==> config.mk <==
export PLATFORM = asap7
export DESIGN_NAME = b1_tlm_rx
export DESIGN_NICKNAME = d
export VERILOG_FILES = /design/src/rtl/b1_tlm_rx.sv
export SDC_FILE = /design/constraint.sdc
export NUM_CORES = 1
export LEC_CHECK = 0
export BUFFER_PORTS_ARGS = -buffer_cell BUFx3_ASAP7_75t_R
export CORE_ASPECT_RATIO = 1.2
export CORE_UTILIZATION = 50
export CORNER = BC
export CTS_CLUSTER_DIAMETER = 40
export DETAILED_ROUTE_END_ITERATION = 8
export PLACE_DENSITY_LB_ADDON = 0.3
export SLEW_MARGIN = 25
export SYNTH_ARGS = -nofsm -noshare
export SYNTH_HDL_FRONTEND = slang
export SYNTH_SLANG_ARGS = --single-unit
==> constraint.sdc <==
# times in ps, capacitances in fF
create_clock -name rx_clk -period 373 [get_ports rx_clk]
set_clock_uncertainty 5 [all_clocks]
set_input_delay 18.65 -clock rx_clk [delete_from_list [all_inputs] [get_ports rx_clk]]
set_output_delay 18.65 -clock rx_clk [all_outputs]
set_load 2 [all_outputs]
==> src/rtl/b1_tlm_rx.sv <==
// rtl/b1_tlm_rx.sv - B1 telemetry UART frame receiver (8N1 deserialiser, header hunt, checksum check)
// Optional inter-byte gap timeout is built when B1_TLM_RX_TIMEOUT_EN is defined.
module b1_tlm_rx #(
  parameter int          CLKS_PER_BIT = 868,
  parameter logic [7:0]  HDR0         = 8'hEB,
  parameter logic [7:0]  HDR1         = 8'h90,
  parameter int          TIMEOUT_BITS = 20
) (
  input  logic        rx_clk,
  input  logic        rx_rst_n,
  input  logic        rx_uart,
  output logic [7:0]  tx_byte,
  output logic        tx_byte_valid,
  output logic [7:0]  tx_chan,
  output logic [31:0] tx_car_nco,
  output logic [31:0] tx_prn_nco,
  output logic [11:0] tx_prn_phs,
  output logic [23:0] tx_bbP_real,
  output logic [23:0] tx_bbP_imag,
  output logic        tx_frame_valid,
  output logic        tx_csum_err,
  output logic        tx_fram_err,
  output logic [15:0] tx_frame_cnt
);

  localparam int            CW   = $clog2(CLKS_PER_BIT);
  localparam logic [CW-1:0] HALF = CW'(CLKS_PER_BIT / 2 - 1);
  localparam logic [CW-1:0] FULL = CW'(CLKS_PER_BIT - 1);

  typedef enum logic [1:0] {B_IDLE, B_START, B_DATA, B_STOP} bstate_t;
  typedef enum logic [2:0] {P_HUNT0, P_HUNT1, P_CHAN, P_PAYLOAD, P_CSUM} pstate_t;

  logic          sync1_q, sync2_q;
  bstate_t       bs_q, bs_d;
  logic [CW-1:0] bcnt_q, bcnt_d;
  logic [2:0]    bidx_q, bidx_d;
  logic [7:0]    shreg_q, shreg_d;
  logic          byte_done, stop_bad, tmo_fire;

  pstate_t       ps_q, ps_d;
  logic [7:0]    sum_q, sum_d;
  logic [3:0]    idx_q, idx_d;
  logic [127:0]  stage_q, stage_d;
  logic [7:0]    chan_q, chan_d;
  logic          frame_ok, csum_bad;

  logic [7:0]  tx_byte_q, tx_chan_q;
  logic        tx_byte_valid_q, tx_frame_valid_q, tx_csum_err_q, tx_fram_err_q;
  logic [31:0] tx_car_nco_q, tx_prn_nco_q;
  logic [11:0] tx_prn_phs_q;
  logic [23:0] tx_bbP_real_q, tx_bbP_imag_q;
  logic [15:0] tx_frame_cnt_q;

  always_comb begin
    bs_d      = bs_q;
    bcnt_d    = bcnt_q;
    bidx_d    = bidx_q;
    shreg_d   = shreg_q;
    byte_done = 1'b0;
    stop_bad  = 1'b0;
    unique case (bs_q)
      B_IDLE: begin
        bcnt_d = '0;
        if (!sync2_q) bs_d = B_START;
      end
      B_START: begin
        if (bcnt_q == HALF) begin
          bcnt_d = '0;
          bidx_d = 3'd0;
          bs_d   = sync2_q ? B_IDLE : B_DATA;
        end else begin
          bcnt_d = bcnt_q + 1'b1;
        end
      end
      B_DATA: begin
        if (bcnt_q == FULL) begin
          bcnt_d  = '0;
          shreg_d = {sync2_q, shreg_q[7:1]};
          bidx_d  = bidx_q + 3'd1;
          if (bidx_q == 3'd7) bs_d = B_STOP;
        end else begin
          bcnt_d = bcnt_q + 1'b1;
        end
      end
      B_STOP: begin
        // Leave at the stop-bit midpoint so a back-to-back start bit is caught.
        if (bcnt_q == FULL) begin
          bcnt_d    = '0;
          bs_d      = B_IDLE;
          byte_done = sync2_q;
          stop_bad  = !sync2_q;
        end else begin
          bcnt_d = bcnt_q + 1'b1;
        end
      end
      default: bs_d = B_IDLE;
    endcase
  end

  always_comb begin
    ps_d     = ps_q;
    sum_d    = sum_q;
    idx_d    = idx_q;
    stage_d  = stage_q;
    chan_d   = chan_q;
    frame_ok = 1'b0;
    csum_bad = 1'b0;
    if (stop_bad || tmo_fire) begin
      ps_d = P_HUNT0;
    end else if (tx_byte_valid_q) begin
      unique case (ps_q)
        P_HUNT0: if (tx_byte_q == HDR0) ps_d = P_HUNT1;
        P_HUNT1: begin
          if (tx_byte_q == HDR1)      ps_d = P_CHAN;
          else if (tx_byte_q == HDR0) ps_d = P_HUNT1;
          else                        ps_d = P_HUNT0;
        end
        P_CHAN: begin
          if (tx_byte_q == 8'h01 || tx_byte_q == 8'h02) begin
            ps_d   = P_PAYLOAD;
            sum_d  = tx_byte_q;
            idx_d  = 4'd0;
            chan_d = tx_byte_q;
          end else begin
            ps_d = P_HUNT0;
          end
        end
        P_PAYLOAD: begin
          stage_d = {stage_q[119:0], tx_byte_q};
          sum_d   = sum_q + tx_byte_q;
          idx_d   = idx_q + 4'd1;
          if (idx_q == 4'd15) ps_d = P_CSUM;
        end
        P_CSUM: begin
          frame_ok = (tx_byte_q == sum_q);
          csum_bad = (tx_byte_q != sum_q);
          ps_d     = P_HUNT0;
        end
        default: ps_d = P_HUNT0;
      endcase
    end
  end

`ifdef B1_TLM_RX_TIMEOUT_EN
  localparam logic [31:0] TMO_LIMIT = 32'(TIMEOUT_BITS * CLKS_PER_BIT);
  logic [31:0] gap_q;

  assign tmo_fire = (ps_q != P_HUNT0) && !tx_byte_valid_q && (gap_q == TMO_LIMIT - 32'd1);

  always_ff @(posedge rx_clk or negedge rx_rst_n) begin
    if (!rx_rst_n)                                          gap_q <= '0;
    else if (tx_byte_valid_q || ps_q == P_HUNT0 || tmo_fire) gap_q <= '0;
    else                                                    gap_q <= gap_q + 32'd1;
  end
`else
  assign tmo_fire = 1'b0;
`endif

  always_ff @(posedge rx_clk or negedge rx_rst_n) begin
    if (!rx_rst_n) begin
      sync1_q          <= 1'b1;
      sync2_q          <= 1'b1;
      bs_q             <= B_IDLE;
      bcnt_q           <= '0;
      bidx_q           <= '0;
      shreg_q          <= '0;
      ps_q             <= P_HUNT0;
      sum_q            <= '0;
      idx_q            <= '0;
      stage_q          <= '0;
      chan_q           <= '0;
      tx_byte_q        <= '0;
      tx_byte_valid_q  <= 1'b0;
      tx_chan_q        <= '0;
      tx_car_nco_q     <= '0;
      tx_prn_nco_q     <= '0;
      tx_prn_phs_q     <= '0;
      tx_bbP_real_q    <= '0;
      tx_bbP_imag_q    <= '0;
      tx_frame_valid_q <= 1'b0;
      tx_csum_err_q    <= 1'b0;
      tx_fram_err_q    <= 1'b0;
      tx_frame_cnt_q   <= '0;
    end else begin
      sync1_q          <= rx_uart;
      sync2_q          <= sync1_q;
      bs_q             <= bs_d;
      bcnt_q           <= bcnt_d;
      bidx_q           <= bidx_d;
      shreg_q          <= shreg_d;
      ps_q             <= ps_d;
      sum_q            <= sum_d;
      idx_q            <= idx_d;
      stage_q          <= stage_d;
      chan_q           <= chan_d;
      tx_byte_valid_q  <= byte_done;
      tx_frame_valid_q <= frame_ok;
      tx_csum_err_q    <= csum_bad;
      tx_fram_err_q    <= stop_bad | tmo_fire;
      if (byte_done) tx_byte_q <= shreg_q;
      if (frame_ok) begin
        tx_chan_q      <= chan_q;
        tx_car_nco_q   <= stage_q[127:96];
        tx_prn_nco_q   <= stage_q[95:64];
        tx_prn_phs_q   <= stage_q[59:48];
        tx_bbP_real_q  <= stage_q[47:24];
        tx_bbP_imag_q  <= stage_q[23:0];
        tx_frame_cnt_q <= tx_frame_cnt_q + 16'd1;
      end
    end
  end

  assign tx_byte        = tx_byte_q;
  assign tx_byte_valid  = tx_byte_valid_q;
  assign tx_chan        = tx_chan_q;
  assign tx_car_nco     = tx_car_nco_q;
  assign tx_prn_nco     = tx_prn_nco_q;
  assign tx_prn_phs     = tx_prn_phs_q;
  assign tx_bbP_real    = tx_bbP_real_q;
  assign tx_bbP_imag    = tx_bbP_imag_q;
  assign tx_frame_valid = tx_frame_valid_q;
  assign tx_csum_err    = tx_csum_err_q;
  assign tx_fram_err    = tx_fram_err_q;
  assign tx_frame_cnt   = tx_frame_cnt_q;

endmodule

==> results_dict.tcl, run 1 <==
set metrics [dict create \
    synth-xor-area-share 0.0186 \
    setup_viol 0 \
    syn-cell-area_sq_um 224 \
    portBuffers 162 \
    synth_ff_type "DFFASRHQNx1" \
    ioPinCount 163 \
    start_util 0.507 \
    diodes 0 \
    gp_congestion 0.546 \
    r2r_start "bcnt_q[0]" \
    track_usage 0.0918 \
    grt_pass1_wl_um 6580 \
    drive_gt1_frac 0.249 \
    ir_drop_uv 3780 \
    drt-pass1-iter-count 4 \
    dr_wl_m4_um 347 \
    netlist.area_leader.share 0.568 \
    yosys.area.top_type "DFFASRHQNx1" \
    synth_seq_cells 336 \
    fin_nets 1870 \
    htreeDepth 1 \
    ys_types 39 \
    top_layer "M5" \
    ys_async_sr_fraction 1.00 \
    critPathCaptureType "flop" \
    tightest_slew_ps 233 \
    drtIter0Drc 433 \
    slew_viol_final 0 \
    synth_compound_area_frac 0.165 \
    critPathRequiredTime_ps 417 \
    dr_wl_m3_um 2190 \
    fmax_mhz 2970 \
    cts_buffer_depth 3 \
    clk-insertion-delay-late_ps 69 \
    avgRoutedWirePerCell_um 2.00 \
    p_leak_nw 136 \
    cts_sinks 336 \
    final_util 0.589 \
    yosys.area_share.simple 0.167 \
    total_power_w 0.00177 \
    min_period_ps 337 \
    r2r_cells 6 \
    p_per_area_nw_per_um2 6800 \
    yosysSeqAreaShare 0.568 \
    cp.arrival_ps 381 \
    drv_cap 0 \
    fin_area_sq_um 261 \
    cts_root_buffer "BUFx8" \
    coreArea_sq_um 442 \
    hold_class "input port to asynchronous set/reset pin" \
    yosys_warnings 1 \
    r2r-end "stage_q[67]" \
    relSlewSlack 0.272 \
    r2r_setup_slack_ps 36 \
    grt_max_degree 87 \
    first_global_vias 12800 \
    synth_comb_area_leader "simple AND/OR/NAND/NOR gates" \
    drt-m2-wl_um 1460 \
    drc 0 \
    wl_um 4090 \
    synthAdderAreaFrac 0.00325 \
    cts_made_buffers 18 \
    antenna_left 0 \
    yosysMostFrequentCell "DFFASRHQNx1" \
    synthCells 1402 \
    rsz0062_at_grt "no" \
    synthToLayoutAreaGrowth_pct 16.2 \
    status "finished with violations" \
    die_y_um 25.2 \
    path_class "flop to flop" \
    vias_per_cell 6.79 \
    grt.overflow.total 0 \
    syn_area_per_cell_sq_um 0.160 \
    cts_tree "built" \
    place_area_sq_um 252 \
    dr_total_vias 13900 \
    cp_max_fo 79 \
    fin_hold_ws_ps -0.622 \
    synth_common_cells "DFFASRHQNx1, INVx1, NAND2x1, OA21x2, AND3x1" \
    hpwl_um 2790 \
    die_area_sq_um 538 \
    setup_tns_ps 0 \
    worstSetupStartpointType "flop" \
    die_x_um 21.3 \
    rows 85 \
    synthTopCellsByArea "DFFASRHQNx1, OA21x2, AOI21x1" \
    finalCritPeriodShare 0.903 \
    violations "hold timing" \
    clk_pin_slew_worst_paths_ps 14 \
    hold_viol_final 5 \
]
through the flow:
stage | std cells | worst slack [ps]
floorplan | 1737 | 102
global route | 2046 | 35.3
CTS | 2046 | 34.4
detailed placement | 2005 | 40.9
global placement | 2005 | 45.4
finish | 2046 | 36.1
how the worst max path moves through the flow:
stage                         start               to  slack (ps)  cells after the start
final                     bcnt_q[0]      stage_q[67]          36                      6
after global routing      bcnt_q[0]         sum_q[0]          35                      7
after CTS                 bcnt_q[0]         idx_q[1]          34                      7
after detailed placement  bcnt_q[0]         idx_q[1]          41                      7
after global placement    bcnt_q[0]         idx_q[1]          45                      7
after floorplan           bcnt_q[1]  tx_bbP_imag[20]         102                     10
cell usage in the layout, fill, tap and decap left out, types with 3 or more instances in the layout:
cell         instances
AOI21x1            129
OAI22x1              4
AO21x1              18
BUFx2               12
BUFx3              174
OR4x1               13
AND2x2              23
XOR2x2               4
OA22x2               3
MAJx2                4
TIEHIx1            336
DFFASRHQNx1        336
XNOR2x2             22
OR3x1               20
NAND3x1              3
NAND2x1            166
NOR3x1               4
BUFx16f             16
INVx1              189
OAI21x1              6
OA21x2             162
BUFx6f              15
BUFx8                6
OA211x2              8
NOR2x1              21
OR2x2                7
AND4x1              12
AND3x1             140
kinds of logic after synthesis:
family	Yosys count
and+or+nand+nor	415
xor gates and xnor gates	26
adders and majority gates	5
AOI/OAI and AO/OA	338
other	1
buffers and inverters	281
DFF	336
sequential cells by signal (all words and copies together) (netlist names), 10 cells and up:
name / count
tx_prn_nco: 32
bcnt_q: 10
tx_frame_cnt: 16
tx_car_nco: 32
stage_q: 128
tx_bbP_imag: 24
tx_bbP_real: 24
tx_prn_phs: 12
power breakdown:
part	total [W]	switching, W	internal [W]
clock	0.000972	0.000468	0.000504
combinational	0.0000659	0.0000607	0.00000515
sequential	0.000735	0.000000469	0.000734
total	0.00177	0.000529	0.00124
per-layer routing:
layer / track usage / up-vias
M1: - / 5117
M2: 0.215 / 7930
M3: 0.199 / 739
M4: 0.0170 / 114
M5: 0.0163 / 0
M6: 0 / 0
M7: 0 / -
cell type report:
class / instances / area, sq um
well taps: 170 / 4.96
fillers: 2255 / 182
multi-input cells: 784 / 79.6
repair buffers: 200 / 18.3
clock buffers: 25 / 6.62
flip-flops and latches: 336 / 127
clock inverters: 5 / 0.685
inverters: 190 / 8.37
tie cells: 336 / 14.7
worst max-delay path: stages, from the launching register on:
cell	delay (ps)
DFFASRHQNx1	60
OR4x1	32
OR4x1	40
OA31x2	33
BUFx3	37
AND3x1	36
AOI21x1	10
what timing repair did:
action	CTS	global route
hold buffers	11	0
endpoints found under the hold margin	78	0
setup buffers	0	0
Power figures use the tool's default switching activity.
==> run 2, diff against run 1 <==
--- a/config.mk
+++ b/config.mk
@@ -7,7 +7,7 @@
 export LEC_CHECK = 0
 export BUFFER_PORTS_ARGS = -buffer_cell BUFx3_ASAP7_75t_R
 export CORE_ASPECT_RATIO = 1.2
-export CORE_UTILIZATION = 50
+export CORE_UTILIZATION = 60
 export CORNER = BC
 export CTS_CLUSTER_DIAMETER = 40
 export DETAILED_ROUTE_END_ITERATION = 8
==> results_dict.tcl, run 2 (same netlist as run 1, synthesis figures left out) <==
set metrics [dict create \
    status "finished, final reports clean" \
    avgRoutedWirePerCell_um 1.96 \
    worstSetupStartpointType "flop" \
    cts_root_buffer "BUFx4" \
    grt_pass1_wl_um 6570 \
    hpwl_um 2750 \
    largest_register_ffs 128 \
    rsz0062_at_grt "no" \
    cts_tree "built" \
    fin_nets 1887 \
    cts_buffer_depth 3 \
    slew_viol_final 0 \
    drt-m2-wl_um 1380 \
    setup_viol 0 \
    cts_sinks 336 \
    drt-pass1-iter-count 7 \
    fmax_mhz 2930 \
    clk_pin_slew_worst_paths_ps 12 \
    cp_max_fo 89 \
    path_cells "OR4x1, OR4x1, OA31x2, BUFx6f, BUFx16f, AND3x1, AOI21x1" \
    hold_buffers 12 \
    coreArea_sq_um 371 \
    dr_wl_m3_um 2120 \
    min_period_ps 341 \
    drc 0 \
    finalCritPeriodShare 0.915 \
    relSlewSlack 0.495 \
    dp_slack_ps 50.0 \
    fin_area_sq_um 262 \
    place_area_sq_um 251 \
    diodes 0 \
    cp_slowest_stage_delay_ps 58 \
    p_leak_nw 136 \
    hold_viol_final 0 \
    first_global_vias 12900 \
    drtIter0Drc 442 \
    crit_buf_inv 2 \
    crit_top_cell "OR4x1" \
    cp.arrival_ps 392 \
    drv_cap 0 \
    critPathRequiredTime_ps 424 \
    die_x_um 19.7 \
    portBuffers 162 \
    synthToLayoutAreaGrowth_pct 16.7 \
    rows 78 \
    critPathCaptureType "flop" \
    slowest_stage "DFFASRHQNx1" \
    dr_wl_m4_um 429 \
    wl_um 4050 \
    layout_setup_ws_ps 31.7 \
    tightest_slew_ps 162 \
    gp_congestion 0.547 \
    track_usage 0.109 \
    final_cell_mix "DFFASRHQNx1, TIEHIx1, INVx1" \
    grt.overflow.total 0 \
    htreeDepth 2 \
    antenna_left 0 \
    r2r_setup_slack_ps 32 \
    postCtsSetupRepairBufs 0 \
    die_area_sq_um 456 \
    dr_total_vias 14100 \
    start_util 0.605 \
    hold_class "input port to asynchronous set/reset pin" \
    vias_per_cell 6.84 \
    total_power_w 0.00185 \
    drive_gt1_frac 0.262 \
    grt_max_degree 132 \
    ioPinCount 163 \
    p_per_area_nw_per_um2 7070 \
    crit_family "simple AND/OR/NAND/NOR gates" \
    cts_made_buffers 37 \
    ir_drop_uv 2790 \
    die_y_um 23.2 \
    largest_register "stage_q" \
    clk-insertion-delay-late_ps 73 \
    path_class "flop to flop" \
    setup_tns_ps 0 \
]
## run 2: changes by cell type in the layout (fill, tap and decap cells not counted), sizes merged
cell / delta
BUF: +36
INV: -3
CKINVDC: -1
## run 2: final cells by class
cell class / count / area (sq um)
clock buffer: 63 / 8.98
clock inverter: 1 / 0.0729
fill: 1884 / 109
inverter: 190 / 8.37
multi-input combinational: 784 / 79.6
sequential: 336 / 127
tap: 156 / 4.55
tie: 336 / 14.7
timing repair buffer: 198 / 18.1
## run 2: per-layer routing
metal | global-route usage | vias up | share of wire
M7 | 0 | - | 0
M6 | 0 | 0 | 0
M5 | 0.0239 | 0 | 0.030
M4 | 0.0256 | 135 | 0.11
M3 | 0.229 | 876 | 0.52
M2 | 0.256 | 7932 | 0.34
M1 | - | 5166 | -
## run 2: worst register-to-register path: stages (launching register included)
cell	delay, ps
DFFASRHQNx1	58
OR4x1	31
OR4x1	41
OA31x2	33
BUFx6f	28
BUFx16f	39
AND3x1	79
AOI21x1	11
## run 2: per-stage QoR
stage           util  hold slack [ps]  std cells
2_1_floorplan      -            -12.1       1737
3_3_place_gp   0.678             13.9       1987
3_5_place_dp   0.678             13.9       1987
4_1_cts        0.705             6.84       2063
5_1_grt        0.706             7.11       2064
6_report       0.706             9.77       2064
## run 2: power breakdown
| group | internal [W] | leakage, nW | switching, W |
|---|---|---|---|
| sequential | 0.000736 | 33.5 | 0.000000509 |
| combinational | 0.00000563 | 95.0 | 0.0000610 |
| clock | 0.000590 | 7.49 | 0.000456 |
## run 2: final timing paths
| path | startpoint | end | cells after the start |
|---|---|---|---|
| setup / recovery | bcnt_q[0] | stage_q[20] | 7 |
| hold / removal | rx_rst_n | sync1_q | 6 |
| max in group asynchronous | rx_rst_n | bcnt_q[6] | 6 |
| min in group rx_clk | rx_uart | sync1_q | 7 |
| setup reg to reg | bcnt_q[0] | stage_q[20] | 7 |
| hold reg to reg | sync1_q | sync2_q | 1 |
==> run 3, diff against run 2 <==
--- a/config.mk
+++ b/config.mk
@@ -11,7 +11,7 @@
 export CORNER = BC
 export CTS_CLUSTER_DIAMETER = 40
 export DETAILED_ROUTE_END_ITERATION = 8
-export PLACE_DENSITY_LB_ADDON = 0.3
+export PLACE_DENSITY = 0.82
 export SLEW_MARGIN = 25
 export SYNTH_ARGS = -nofsm -noshare
 export SYNTH_HDL_FRONTEND = slang
==> results_dict.tcl, run 3 (same netlist as run 1, synthesis figures left out) <==
set metrics [dict create \
    cts_tree "built" \
    gp_congestion 0.558 \
    dr_total_vias 14200 \
    largest_register_ffs 128 \
    start_util 0.605 \
    fmax_mhz 2950 \
    worstSetupStartpointType "flop" \
    clk_pin_slew_worst_paths_ps 13 \
    drive_gt1_frac 0.265 \
    clk-insertion-delay-late_ps 72 \
    path_class "flop to flop" \
    setup_viol 0 \
    avgRoutedWirePerCell_um 1.98 \
    rsz0062_at_grt "no" \
    grt_pass1_wl_um 6590 \
    tightest_slew_ps 169 \
    r2r_cells 8 \
    grt.overflow.total 0 \
    die_area_sq_um 456 \
    grt_max_degree 92 \
    drt-pass1-iter-count 4 \
    cts_sinks 336 \
    p_per_area_nw_per_um2 7070 \
    htreeDepth 2 \
    largest_register "stage_q" \
    vias_per_cell 6.88 \
    ir_drop_uv 2720 \
    cp.arrival_ps 390 \
    coreArea_sq_um 371 \
    p_leak_nw 137 \
    rows 78 \
    die_x_um 19.7 \
    cp_max_fo 59 \
    ioPinCount 163 \
    n_fill_cell 1900 \
    finalCritPeriodShare 0.909 \
    critPathCaptureType "flop" \
    r2r-end "tx_prn_nco[17]" \
    die_y_um 23.2 \
    status "finished, final reports clean" \
    relSlewSlack 0.472 \
    r2r_setup_slack_ps 34 \
    slew_viol_final 0 \
    fin_area_sq_um 263 \
    drv_cap 0 \
    hpwl_um 2810 \
    min_period_ps 339 \
    hold_class "input port to asynchronous set/reset pin" \
    setup_tns_ps 0 \
    track_usage 0.110 \
    antenna_left 0 \
    diodes 0 \
    cts_made_buffers 37 \
    cts_buffer_depth 3 \
    wl_um 4110 \
    r2r_start "bcnt_q[0]" \
    cts_root_buffer "BUFx4" \
    fin_nets 1896 \
    drc 0 \
    final_cell_mix "DFFASRHQNx1, TIEHIx1, INVx1" \
    hold_viol_final 0 \
    synthToLayoutAreaGrowth_pct 17.1 \
    portBuffers 162 \
    drtIter0Drc 342 \
    place_area_sq_um 252 \
    critPathRequiredTime_ps 424 \
    first_global_vias 13000 \
]
run 3: worst max-delay path by stage:
stage                         start              end  slack [ps]  cells after the start
after CTS                 bcnt_q[0]   tx_bbP_real[5]          42                      8
after detailed placement  bcnt_q[0]  tx_bbP_real[12]          47                      8
after global placement    bcnt_q[0]   tx_bbP_real[6]          52                      8
after global routing      bcnt_q[0]   tx_prn_nco[16]          29                      8
after floorplan           bcnt_q[1]  tx_bbP_imag[20]         102                     10
final                     bcnt_q[0]   tx_prn_nco[17]          34                      8
run 3: final cells by class:
type / count / area, sq um / share of cell area
Clock buffer: 60 / 8.86 / 0.0337
Clock inverter: 2 / 0.423 / 0.00161
Inverter: 190 / 8.37 / 0.0319
Multi-Input combinational cell: 784 / 79.6 / 0.303
Sequential cell: 336 / 127 / 0.485
Tap cell: 156 / 4.55 / 0.0173
Tie cell: 336 / 14.7 / 0.0559
Timing Repair Buffer: 207 / 18.8 / 0.0717
run 3: repair_timing:
| action | CTS | global route |
|---|---|---|
| hold buffers | 13 | 0 |
| endpoints found under the hold margin | 125 | 0 |
| setup buffers | 0 | 0 |
run 3: worst max-delay path: stages (launching register included):
cell and delay (ps):
DFFASRHQNx1 58, OR4x1 31, OR4x1 41, OA31x2 32
NAND3x2 26, INVx5 38, BUFx3 40, NAND2x1 12
OA21x2 17
run 3: metrics by stage:
| step | cells | hold slack (ps) | total power [W] | setup WS [ps] | utilization |
|---|---|---|---|---|---|
| global route | 2071 | 3.80 | 0.00191 | 28.6 | 0.709 |
| global placement | 1996 | 13.9 | 0.000817 | 51.9 | 0.681 |
| floorplan | 1737 | -12.1 | 0.000786 | 102 | - |
| detailed placement | 1996 | 14.0 | 0.000818 | 47.2 | 0.681 |
| CTS | 2071 | 1.98 | 0.00186 | 42.1 | 0.709 |
| finish | 2071 | 6.14 | 0.00186 | 34.0 | 0.709 |
run 3: power breakdown:
group          total [W]  switching (W)  internal, W
logic          0.0000682      0.0000612   0.00000686
clock network    0.00105       0.000462     0.000592
registers       0.000737    0.000000493     0.000736
total            0.00186       0.000524      0.00133
run 3: layer usage:
metal | track usage | routed length [um] | vias up
M1 | - | - | 5182
M2 | 0.247 | 1350 | 8039
M3 | 0.241 | 2220 | 877
M4 | 0.0258 | 433 | 141
M5 | 0.0224 | 109 | 0
M6 | 0 | 0 | 0
M7 | 0 | 0 | -
